**config.mk**
```make
export PLATFORM = asap7
export DESIGN_NAME = modn_cascade_counter
export DESIGN_NICKNAME = d
export VERILOG_FILES = /design/src/rtl/modn_pkg.sv /design/src/rtl/modn_digit.sv /design/src/rtl/modn_cascade_counter.sv
export SDC_FILE = /design/constraint.sdc
export NUM_CORES = 1
export LEC_CHECK = 0
export BUFFER_PORTS_ARGS = -buffer_cell BUFx2_ASAP7_75t_R
export CORE_UTILIZATION = 50
export CORNER = BC
export CTS_BUF_LIST = BUFx4_ASAP7_75t_R
export DETAILED_ROUTE_END_ITERATION = 8
export PLACE_DENSITY_LB_ADDON = 0.08
export SYNTH_ARGS = -nofsm -noshare
export SYNTH_HDL_FRONTEND = slang
export SYNTH_HIERARCHICAL = 1
export SYNTH_MINIMUM_KEEP_SIZE = 0
export SYNTH_SLANG_ARGS = --single-unit
```
**constraint.sdc**
```tcl
# times in ps, capacitances in fF
create_clock -name clk -period 356 [get_ports clk]
set_input_delay 106.8 -clock clk [delete_from_list [all_inputs] [get_ports clk]]
set_output_delay 106.8 -clock clk [all_outputs]
set_load 2 [all_outputs]
```
**src/rtl/modn_pkg.sv**
```systemverilog
// Shared encodings for the modulo-N cascade counter.
// Direction and boundary-mode values are named here so top and digits agree.
package modn_pkg;

  localparam logic DIR_UP    = 1'b1;
  localparam logic DIR_DOWN  = 1'b0;
  localparam logic MODE_WRAP = 1'b0;
  localparam logic MODE_SAT  = 1'b1;

endpackage

```
**src/rtl/modn_digit.sv**
```systemverilog
// One modulo-MOD digit: clamped parallel load, up/down step with wrap,
// and a terminal flag (MOD-1 counting up, 0 counting down).
module modn_digit
  import modn_pkg::*;
#(
  parameter  int MOD = 10,
  localparam int DW  = $clog2(MOD)
) (
  input  logic          clk,
  input  logic          arst,
  input  logic          step_in,
  input  logic          dir,
  input  logic          load_en,
  input  logic [DW-1:0] load_val,
  output logic [DW-1:0] q_digit,
  output logic          term_out
);

  localparam logic [DW-1:0] MAXV = DW'(MOD - 1);
  localparam logic [DW-1:0] ZERO = DW'(0);
  localparam logic [DW-1:0] ONE  = DW'(1);

  logic [DW-1:0] q_r;
  logic [DW-1:0] q_next_s;

  function automatic logic [DW-1:0] clamp_val(input logic [DW-1:0] v);
    if (v > MAXV) begin
      clamp_val = MAXV;
    end else begin
      clamp_val = v;
    end
  endfunction

  // next digit value: load wins, otherwise step with wrap, otherwise hold
  always_comb begin
    q_next_s = q_r;
    if (load_en) begin
      q_next_s = clamp_val(load_val);
    end else if (step_in) begin
      if (dir == DIR_UP) begin
        q_next_s = (q_r == MAXV) ? ZERO : (q_r + ONE);
      end else begin
        q_next_s = (q_r == ZERO) ? MAXV : (q_r - ONE);
      end
    end else begin
      q_next_s = q_r;
    end
  end

  // digit register with asynchronous clear
  always_ff @(posedge clk or negedge arst) begin
    if (!arst) begin
      q_r <= ZERO;
    end else begin
      q_r <= q_next_s;
    end
  end

  assign q_digit  = q_r;
  assign term_out = (dir == DIR_UP) ? (q_r == MAXV) : (q_r == ZERO);

endmodule

```
**src/rtl/modn_cascade_counter.sv**
```systemverilog
// NDIG cascaded modulo-MOD digits with single-cycle ripple carry/borrow,
// wrap or saturate at the full-count limit, and a registered wrap pulse.
module modn_cascade_counter
  import modn_pkg::*;
#(
  parameter  int MOD  = 10,
  parameter  int NDIG = 4,
  localparam int DW   = $clog2(MOD)
) (
  input  logic               clk,
  input  logic               arst,
  input  logic               ena,
  input  logic               load,
  input  logic [NDIG*DW-1:0] din,
  input  logic               dir,
  input  logic               sat_mode,
  output logic [NDIG*DW-1:0] q,
  output logic               tc,
  output logic [0:0]         at_limit
);

  logic [NDIG-1:0] term_s;
  logic [NDIG-1:0] step_s;
  logic            load_en_s;
  logic            hold_s;
  logic            advance_s;
  logic            tc_next_s;
  logic            tc_r;

  assign load_en_s = ena & load;
  assign at_limit  = &term_s;
  assign hold_s    = (sat_mode == MODE_SAT) & at_limit;
  assign advance_s = ena & ~load & ~hold_s;

  // ripple enables: digit k steps only when every lower digit is terminal
  always_comb begin
    step_s    = '0;
    step_s[0] = advance_s;
    for (int k = 1; k < NDIG; k++) begin
      step_s[k] = step_s[k-1] & term_s[k-1];
    end
  end

  genvar g;
  generate
    for (g = 0; g < NDIG; g++) begin : g_digit
      modn_digit #(.MOD(MOD)) u_digit (
        .clk      (clk),
        .arst     (arst),
        .step_in  (step_s[g]),
        .dir      (dir),
        .load_en  (load_en_s),
        .load_val (din[g*DW +: DW]),
        .q_digit  (q[g*DW +: DW]),
        .term_out (term_s[g])
      );
    end
  endgenerate

  // a full-count wrap is exactly an advance taken while at the limit
  always_comb begin
    tc_next_s = 1'b0;
    if (advance_s && at_limit) begin
      tc_next_s = 1'b1;
    end else begin
      tc_next_s = 1'b0;
    end
  end

  // terminal-count pulse register
  always_ff @(posedge clk or negedge arst) begin
    if (!arst) begin
      tc_r <= 1'b0;
    end else begin
      tc_r <= tc_next_s;
    end
  end

  assign tc = tc_r;

endmodule

```
[Word-level counts from Yosys, hierarchy flattened]
Index checks and enable logic that the tools add are counted.
Word-level totals
  register bits: 17
  output and inout bits: 18
  logic and storage cells: 69
  bits of input ports: 22
Cells by class
  magnitude comparators: 4
  equality and inequality tests: 4
  reduce and logical (&&, ||, !) cells: 10
  bitwise logic cells: 9
  add/sub/neg operators: 8
  multiplexer cells: 29
Operators by type and width (number)
  2-to-1 mux 4 bit: 24
  adder 4 x 1 -> 4 bit (second input constant): 4
  equality test 4 bit (second input constant): 4
  greater-than comparator 4 bit (second input constant): 4
  logical NOT 4 bit: 4
  subtractor 4 x 1 -> 4 bit (second input constant): 4
  nonzero test 2 bit: 4
  AND 1 bit: 7
  2-to-1 mux 1 bit: 5
  AND reduction 4 bit: 1
  inverter 1 bit: 2
  logical AND 1 bit: 1

[Depth between registers and ports, before layout]
Gate-level depths: netlist (run 1).
  word-level depth: 11
  gate-level depth with buffers: 11
  gate-level depth less buffers: 10

[By module]
The synthesis (run 1) kept the hierarchy.
By module, submodules not included
  modn_digit: cells an instance 52, sequential area each 1.516 µm², times used 4, area an instance 6.299 µm²
  modn_cascade_counter: cells an instance 15, sequential area each 0.379 µm², times used 1, area an instance 1.589 µm²

[Worst setup path before layout (run 1)]
OpenSTA, ideal clock, no wires.
  kind: input to output
  start point: in dir
  end point: out at_limit
  buffers on the path: 1
  stages: 6
  data required time: 249.2 ps
  arrival time: 221.7 ps
  path slack: 27.5 ps
  cells stage by stage: BUFx2 -> INVx1 -> OR3x1 -> NAND2x1 -> AND3x1 -> AND4x2
On the way
  cells in the longest elaborated chain, start to end: 2
  elaborated cells on any way between the ends: 5
  those cells by class: mux: 4; reduce/logical: 1
Ends and longest elaborated chain
  start, declared: RTL line modn_cascade_counter.sv:15  | input logic dir,
  2-to-1 mux 1 bit: RTL line modn_digit.sv:60  | assign term_out = (dir == DIR_UP) ? (q_r == MAXV) : (q_r == ZERO);
  net term_s[0]: RTL line modn_cascade_counter.sv:22  | logic [NDIG-1:0] term_s;
  AND reduction 4 bit: RTL line modn_cascade_counter.sv:31  | assign at_limit = &term_s;
  end, declared: RTL line modn_cascade_counter.sv:19  | output logic [0:0] at_limit
The timed path passes the listed nets, and every way through them passes these cells.

[Worst setup path after layout (run 1)]
Ends and elaborated chain as after synthesis.

==> key figures, run 1 <==
Critical path
  • Crit-path max cell delay: 28 ps
  • Critical path peak fanout: 20
  • Worst setup EP type: output pin
  • WS Path Type: primary input to output pin
  • Max stage delay cell, worst path: AND4x2
  • CP Launch Type: primary input
  • CP Cell Sequence: BUFx4f > INVx1 > OR3x1 > NAND2x1 > AND3x1 > AND4x2 > BUFx2
  • CP top delay family: simple AND/OR/NAND/NOR gates
  • CP required: 249 ps
  • WP buf/inv: 3
  • WP data arrival: 241 ps

Synthesis
  • Mean post-synth cell area: 0.1201 µm²
  • Synthesized flop and latch total: 17
  • Post-synth top area cell: DFFASRHQNx1
  • Post-Syn Area: 26.78 µm²
  • Synth top area cells: DFFASRHQNx1 24%, XNOR2x2 9.6%, OR3x1 7.8%
  • Synth top cells by count: 24 x OR3x1, 19 x INVx1, 17 x DFFASRHQNx1
  • Top cell type's share of synthesized area: 0.2406
  • Top-count cell post-synth: OR3x1
  • Async S/R FF share, synth: 1.000
  • Yosys cell types: 29
  • Warnings, synthesis: 36
  • Synthesized instance count: 223
  • Main flop type after synthesis: DFFASRHQNx1
  • Seq/Total Area, Yosys: 0.2406

Route
  • Final WL: 513 µm
  • Routed via count: 2,145
  • DR pass1 iterations: 3
  • Initial DRC Count: 24
  • Drt drc: 0
  • Detailed-route wire length per cell: 1.618 µm
  • Vias per std cell: 6.767
  • Post-route ant nets: 0

Power and ir drop
  • Internal: 0.2056 mW
  • Cell Pwr Density: 10,970 mW/mm²
  • Logic pwr share: 0.524
  • Clk pwr share: 0.152
  • Leak: 17.74 nW
  • Sw Ratio: 0.3871
  • Sequential power share: 0.325
  • Net Sw Power: 0.1299 mW
  • Peak supply drop: 2.240 mV

Floorplan
  • Core Footprint: 51.18 µm²
  • Initial Util: 0.5234
  • Die ar.: 86.83 µm²
  • Die X: 9.318 µm
  • Row count: 26
  • Die height: 9.318 µm
  • Io pins: 40

Layout
  • Finished Core Util: 0.5974
  • Diode count: 0
  • Final Cell Area: 30.57 µm²
  • Nets: 288
  • Post-Layout Cell Count: 317
  • Layout overhead on the synthesized area: 14.16%
  • Fill cells: 318
  • Share of cells above drive strength 1: 0.4679

GRT
  • Largest net degree at the start of global routing: 32
  • GR Util All Layers: 0.07343
  • Vias in the first global route: 1,963
  • Total gr overflow: 0
  • First-pass GRT wire length: 844 µm

Clock network
  • H-tree lvl count: 1
  • Clk buf depth: 2
  • Skew-Pair Late Insertion Delay: 38 ps
  • TritonCTS clock tree: done
  • CTS clk-pin slew, worst paths: 16 ps
  • Number of setup buffers added after CTS: 0
  • Clock root cell: BUFx4
  • Total CTS buffers: 3
  • Clock Sinks: 17

STA
  • Post-route setup TNS: 0 ps
  • Fmax: 2.871 GHz
  • Worst hold margin: 67.15 ps
  • Hold Fails Final Rpt: 0
  • Measured slew at the worst slew-check pin: 98.46 ps
  • Max_slew headroom: 0.6923
  • Max-slew violation count: 0
  • Final setup fails: 0
  • Unrepaired setup endpoints after global routing: false
  • Setup Skew: 1.568 ps
  • Tmin final: 348.3 ps
  • Final worst-path cycle share: 0.9783

Status
  • Status: complete, no violations

Placed design
  • Placed cell count: 313
  • I/O Buffers: 39
  • Cell Area, Placed: 30.12 µm²
  • Detailed placer's ending HPWL: 389.6 µm
  • GPL Wtd Cong: 0.5446

Worst hold path
  • Hold Path Class: flop to flop

Run
  • Max Cap Viol: 0
[state kept, by name (all words and copies together), names as in the netlist]
| register | count |
|---|---|
| g_digit.u_digit/q_digit | 16 |
| tc | 1 |
[metal layers]
layer  global-route usage  vias to the layer above  wire length [µm]
M5                0.03377                        0                24
M1                      -                      830                 -
M2                 0.1703                     1138               197
M7                      0                        -                 0
M3                 0.1361                      153               237
M4                0.02016                       24                54
M6                      0                        0                 0
[placed cells by master (no fill, tap or decap)]
| master | Yosys | routed |
|---|---|---|
| BUFx2 | 4 | 38 |
| AO21x1 | 12 | 12 |
| OR3x2 | 4 | 4 |
| AOI221x1 | 4 | 4 |
| AOI211x1 | 4 | 4 |
| AND3x2 | 3 | 3 |
| AO32x1 | 4 | 4 |
| XNOR2x2 | 16 | 16 |
| INVx2 | 12 | 12 |
| INVx1 | 19 | 19 |
| NAND2x1 | 8 | 8 |
| AND4x1 | 4 | 4 |
| AND4x2 | 2 | 2 |
| OA211x2 | 8 | 8 |
| OA21x2 | 12 | 12 |
| AOI21x1 | 4 | 4 |
| DFFASRHQNx1 | 17 | 17 |
| NOR2x1 | 8 | 8 |
| OR3x1 | 24 | 24 |
| INVx6 | 4 | 4 |
| AO33x2 | 4 | 4 |
| OR4x1 | 4 | 4 |
| AND2x2 | 8 | 8 |
| BUFx4 | 0 | 4 |
| BUFx3 | 4 | 7 |
| NAND2x2 | 1 | 1 |
| BUFx4f | 8 | 1 |
| TIEHIx1 | 5 | 17 |
| AND3x1 | 12 | 12 |
[tightest hold or removal path, cell delays in order, from the launching register on]
cell and delay (ps):
DFFASRHQNx1 58, NAND2x1 8, AND2x2 14
[final cells by class]
type / count / area, µm² / area share
Multi-Input combinational cell: 146 / 15.97 / 0.5222
Sequential cell: 17 / 6.444 / 0.2108
Timing Repair Buffer: 46 / 3.499 / 0.1144
Inverter: 35 / 1.997 / 0.06533
Tap cell: 52 / 1.516 / 0.04959
Tie cell: 17 / 0.7436 / 0.02432
Clock buffer: 4 / 0.4082 / 0.01335
[timing repair]
item	CTS	global route
cloned	0	0
resized for setup	1	1
setup endpoints to repair	1	1
pin swaps	0	0
hold buffers	0	0
[final timing paths]
check	depth (start not counted)	endpoint	slack (ps)	startpoint
min in group asynchronous	1	g_digit[3].u_digit/q_digit[1]	74	arst
max reg2reg	11	g_digit[3].u_digit/q_digit[1]	89	g_digit[2].u_digit/q_digit[0]
min reg2reg	2	g_digit[0].u_digit/q_digit[2]	67	g_digit[0].u_digit/q_digit[2]
max	7	at_limit	8	dir
min	2	g_digit[0].u_digit/q_digit[2]	67	g_digit[0].u_digit/q_digit[2]
max in group asynchronous	1	g_digit[2].u_digit/q_digit[1]	270	arst
[stage by stage]
stage	setup WS, ps	power (mW)
final	7.709	0.3355
after global routing	3.825	0.3471
after CTS	3.928	0.3364
after detailed placement	-5.042	0.2856
after global placement	-3.558	0.2857
after floorplan	27.49	0.2684
[power groups by stage]
stage | Combinational [mW] | Sequential (mW) | Clock [mW]
after floorplan | 0.181 | 0.0872 | 0
after global placement | 0.175 | 0.111 | 0
after detailed placement | 0.175 | 0.110 | 0
after CTS | 0.176 | 0.109 | 0.0517
after global routing | 0.183 | 0.110 | 0.0539
final | 0.176 | 0.109 | 0.0509
[cells by family after synthesis]
group,count (synthesis),synth area share
other,5,0.008165
xor gates and xnor gates,16,0.09581
AOI/OAI and AO/OA,52,0.2330
buffers and inverters,55,0.1551
DFF,17,0.2406
and+or+nand+nor,78,0.2673
(Power assumes the default switching activity.)
==> run 2, diff against run 1 <==
==> constraint.sdc (replaced) <==
# times in ps, capacitances in fF
create_clock -name clk -period 356 [get_ports clk]
set_input_delay 53.4 -clock clk [delete_from_list [all_inputs] [get_ports clk]]
set_output_delay 53.4 -clock clk [all_outputs]
set_load 2 [all_outputs]
==> key figures, run 2 (synthesis gave the netlist of run 1 again) <==
Layout
  • Layout overhead on the synthesized area: 11.87%
  • Diode count: 0
  • Max reg flops: 16
  • Final Cell Area: 29.96 µm²
  • Share of cells above drive strength 1: 0.4556
  • Commonest cells after routing, fill and taps aside: 39 x BUFx2, 24 x OR3x1, 19 x INVx1
  • Nets: 282
  • Most common cell after layout, fill and taps aside: BUFx2

Clock network
  • Clock Sinks: 17
  • Clk buf depth: 2
  • Skew-Pair Late Insertion Delay: 39 ps
  • TritonCTS clock tree: done
  • Total CTS buffers: 3
  • Post-cts gate resize count: 0
  • Clock root cell: BUFx4
  • H-tree lvl count: 1
  • CTS clk-pin slew, worst paths: 17 ps
  • Number of setup buffers added after CTS: 0
  • Hold Buf Count CTS: 0

Power and ir drop
  • Net Sw Power: 0.1304 mW
  • Internal: 0.1975 mW
  • Leak: 17.17 nW
  • Cell Pwr Density: 10,950 mW/mm²
  • Peak supply drop: 2.181 mV
  • Sw Ratio: 0.3976
  • Logic pwr share: 0.511
  • Sequential power share: 0.345
  • Clk pwr share: 0.144

Worst hold path
  • Hold Path Class: primary input to async pin

Critical path
  • WP data arrival: 228 ps
  • WP depth: 6
  • Worst setup EP type: output pin
  • WS Path Type: flop to output pin
  • CP required: 303 ps
  • Crit path capture: at_limit
  • Max stage delay cell, worst path: DFFASRHQNx1
  • CP Launch Type: flop
  • CP top delay family: simple AND/OR/NAND/NOR gates
  • FF-to-FF End: g_digit[3].u_digit/q_digit[1]
  • CP Cell Sequence: INVx2 > OR3x1 > NAND2x1 > AND3x1 > AND4x2 > BUFx2
  • Worst R2R Path Depth: 10
  • Worst R2R Start: g_digit[2].u_digit/q_digit[0]
  • Crit-path max cell delay: 61 ps
  • Crit. Startpoint: g_digit[2].u_digit/q_digit[0]
  • Critical path peak fanout: 7
  • WP buf/inv: 2
  • Worst reg-to-reg setup slack: 98 ps

Floorplan
  • Row count: 26
  • Die height: 9.318 µm
  • Io pins: 40
  • Die X: 9.318 µm
  • Core Footprint: 51.18 µm²
  • Initial Util: 0.5234
  • Die ar.: 86.83 µm²

Route
  • Vias per std cell: 6.543
  • Drt drc: 0
  • Routed via count: 2,035
  • Final WL: 507 µm
  • Post-route ant nets: 0
  • DR pass1 iterations: 4
  • Initial DRC Count: 36
  • Detailed-route wire length per cell: 1.630 µm

GRT
  • Total gr overflow: 0
  • Vias in the first global route: 1,867
  • First-pass GRT wire length: 827 µm
  • Largest net degree at the start of global routing: 41
  • GR Util All Layers: 0.07227

STA
  • Fmax: 3.558 GHz
  • Max-slew violation count: 0
  • Max_slew headroom: 0.5701
  • Tmin final: 281.1 ps
  • Hold Fails Final Rpt: 0
  • Unrepaired setup endpoints after global routing: false
  • Final worst-path cycle share: 0.7896
  • Setup Skew: 2.153 ps
  • Post-route setup TNS: 0 ps
  • Final setup fails: 0
  • Measured slew at the worst slew-check pin: 137.6 ps

Status
  • Status: complete, no violations

Placed design
  • GPL Wtd Cong: 0.5420
  • Detailed placer's ending HPWL: 384.3 µm
  • I/O Buffers: 39
  • Cell Area, Placed: 29.60 µm²

Run
  • Max Cap Viol: 0
==> run 2: cell types whose count changed in the layout (fill, tap and decap cells not counted), sizes merged <==
| cell | delta |
|---|---|
| INV | +1 |
| BUF | -7 |
==> run 2: stage by stage <==
stage | hold slack [ps] | util | total power, mW | worst slack [ps] | std cells
floorplan | 36.50 | - | 0.2684 | 102.4 | 235
global placement | 61.66 | 0.5783 | 0.2831 | 71.78 | 307
detailed placement | 61.62 | 0.5783 | 0.2823 | 70.56 | 307
CTS | 21.06 | 0.5855 | 0.3288 | 75.10 | 311
global route | 19.21 | 0.5855 | 0.3397 | 67.75 | 311
finish | 19.31 | 0.5855 | 0.3279 | 74.91 | 311
==> run 2: power groups by stage <==
stage	combinational [mW]	sequential, mW	clock (mW)
detailed placement	0.168	0.115	0
floorplan	0.181	0.0872	0
global placement	0.168	0.115	0
finish	0.168	0.113	0.0471
global route	0.175	0.115	0.0501
CTS	0.168	0.113	0.0475
==> run 2: worst min-delay path by stage <==
| stage | start | end | slack [ps] | cells after the start |
|---|---|---|---|---|
| floorplan | arst | g_digit[0].u_digit/q_digit[0] | 36 | 0 |
| global placement | arst | g_digit[3].u_digit/q_digit[2] | 62 | 1 |
| detailed placement | arst | g_digit[3].u_digit/q_digit[2] | 62 | 1 |
| CTS | arst | g_digit[3].u_digit/q_digit[2] | 21 | 1 |
| global route | arst | g_digit[3].u_digit/q_digit[2] | 19 | 1 |
| finish | arst | g_digit[3].u_digit/q_digit[2] | 19 | 1 |
==> run 2: area by class of cell <==
type                    instances  area, µm²
repair buffers                 40      2.931
fillers                       310      21.21
well taps                      52      1.516
tie cells                      17     0.7436
multi-input cells             146      15.97
clock inverters                 1    0.05832
clock buffers                   3     0.3062
flip-flops and latches         17      6.444
inverters                      35      1.997
==> run 2: layer usage <==
layer	global-route usage	wire length (µm)	vias to the layer above
M1	-	-	818
M6	0	0	0
M4	0.02110	41	21
M3	0.1372	233	106
M2	0.1694	213	1090
M7	0	0	-
M5	0.02545	19	0
==> run 3, diff against run 2 <==
clock period = 235 ps   (was 356 ps; I/O delays follow)
==> key figures, run 3 (synthesis gave the netlist of run 1 again) <==
STA
  • Worst hold margin: 2.085 ps
  • Measured slew at the worst slew-check pin: 90.19 ps
  • Hold Fails Final Rpt: 0
  • Final worst-path cycle share: 1.056
  • Max-slew violation count: 0
  • Post-route setup TNS: -107.4 ps
  • Fmax: 4.029 GHz
  • Unrepaired setup endpoints after global routing: true
  • Setup Skew: 1.760 ps
  • Setup slack after layout: -13.18 ps
  • Tmin final: 248.2 ps
  • Max_slew headroom: 0.7181
  • Final setup fails: 17

Floorplan
  • Die ar.: 86.83 µm²
  • Io pins: 40
  • Row count: 26
  • Core Footprint: 51.18 µm²
  • Die height: 9.318 µm
  • Initial Util: 0.5234
  • Die X: 9.318 µm

Layout
  • Commonest cells after routing, fill and taps aside: 49 x BUFx3, 38 x BUFx2, 24 x OR3x1
  • Nets: 331
  • Max reg flops: 16
  • Post-Layout Cell Count: 360
  • Share of cells above drive strength 1: 0.5552
  • Layout overhead on the synthesized area: 29.51%
  • Area of the multi-input gates: 16.13 µm²
  • Most common cell after layout, fill and taps aside: BUFx3
  • Diode count: 0
  • Fill cells: 314
  • Final Cell Area: 34.69 µm²
  • Finished Core Util: 0.6778
  • Seq. cell area: 6.444 µm²

Clock network
  • TritonCTS clock tree: done
  • CTS clk-pin slew, worst paths: 16 ps
  • Clock root cell: BUFx4
  • Clk buf depth: 2
  • Hold Buf Count CTS: 0
  • Skew-Pair Late Insertion Delay: 38 ps
  • Total CTS buffers: 3
  • Clock Sinks: 17
  • H-tree lvl count: 1

Critical path
  • WP data arrival: 213 ps
  • WS Path Type: flop to output pin
  • Worst setup EP type: output pin
  • CP required: 200 ps
  • CP Launch Type: flop
  • Critical path peak fanout: 5

GRT
  • Largest net degree at the start of global routing: 28
  • Total gr overflow: 0
  • Vias in the first global route: 2,114
  • GR Util All Layers: 0.07863
  • First-pass GRT wire length: 905 µm

Power and ir drop
  • Power Total: 0.5702 mW
  • Leak: 21.60 nW
  • Peak supply drop: 3.576 mV
  • Cell Pwr Density: 16,440 mW/mm²

Route
  • M2 wire length: 229 µm
  • DR pass1 iterations: 4
  • Drt drc: 0
  • Post-route ant nets: 0
  • Routed via count: 2,296
  • Detailed-route wire length per cell: 1.547 µm
  • Final WL: 557 µm
  • M4 Routed Length: 56 µm
  • Vias per std cell: 6.378
  • Initial DRC Count: 56
  • DR WL M3: 262 µm

Run
  • Max Cap Viol: 0

Status
  • Status: finished with violations
  • Failing checks: setup timing

Placed design
  • Dpl ws: -18.31 ps
  • I/O Buffers: 39
  • Detailed placer's ending HPWL: 442.4 µm
  • GPL Wtd Cong: 0.5399
  • Placed cell count: 350
  • Cell Area, Placed: 33.46 µm²

Worst hold path
  • Hold Path Class: primary input to async pin
-- run 3: worst paths after layout --
kind | from | to | slack, ps | cells past startpoint
hold / removal | arst | g_digit[3].u_digit/q_digit[1] | 2 | 1
max in group asynchronous | arst | g_digit[1].u_digit/q_digit[3] | 221 | 1
hold reg to reg | g_digit[0].u_digit/q_digit[2] | g_digit[0].u_digit/q_digit[2] | 66 | 3
setup reg to reg | g_digit[1].u_digit/q_digit[0] | g_digit[1].u_digit/q_digit[3] | -9 | 10
min in group clk | sat_mode | tc | 14 | 3
setup / recovery | g_digit[1].u_digit/q_digit[0] | at_limit | -13 | 7
-- run 3: where the power goes --
part	switching (mW)	leakage, nW	internal (mW)
registers	0.0196	2.01	0.118
logic	0.155	19.3	0.200
clock network	0.0377	0.304	0.0407
total	0.212	21.6	0.358
-- run 3: final cells by class --
cell class,count,area share
Tie cell,17,0.02144
Clock buffer,4,0.01177
Timing Repair Buffer,89,0.2119
Tap cell,52,0.04372
Inverter,35,0.06053
Multi-Input combinational cell,146,0.4649
Sequential cell,17,0.1858
-- run 3: layer usage --
| layer | track usage | vias to the layer above | share of wire |
|---|---|---|---|
| M1 | - | 916 | - |
| M5 | 0.01713 | 0 | 0.018 |
| M3 | 0.1549 | 132 | 0.47 |
| M2 | 0.1839 | 1228 | 0.41 |
| M4 | 0.02625 | 20 | 0.10 |
| M7 | 0 | - | 0 |
| M6 | 0 | 0 | 0 |
-- run 3: worst max-delay path, stage by stage (launching register included) --
cell	delay, ps
DFFASRHQNx1	56
INVx2	9
OR3x1	21
NAND2x1	11
AND3x1	22
AND4x2	27
BUFx3	15
BUFx6f	12
-- run 3: repair_timing --
action | in CTS | in global routing
setup buffers | 3 | 3
resized for setup | 7 | 1
pin swaps | 8 | 1
endpoints found under the setup margin | 3 | 17
endpoints found under the hold margin | 0 | 0
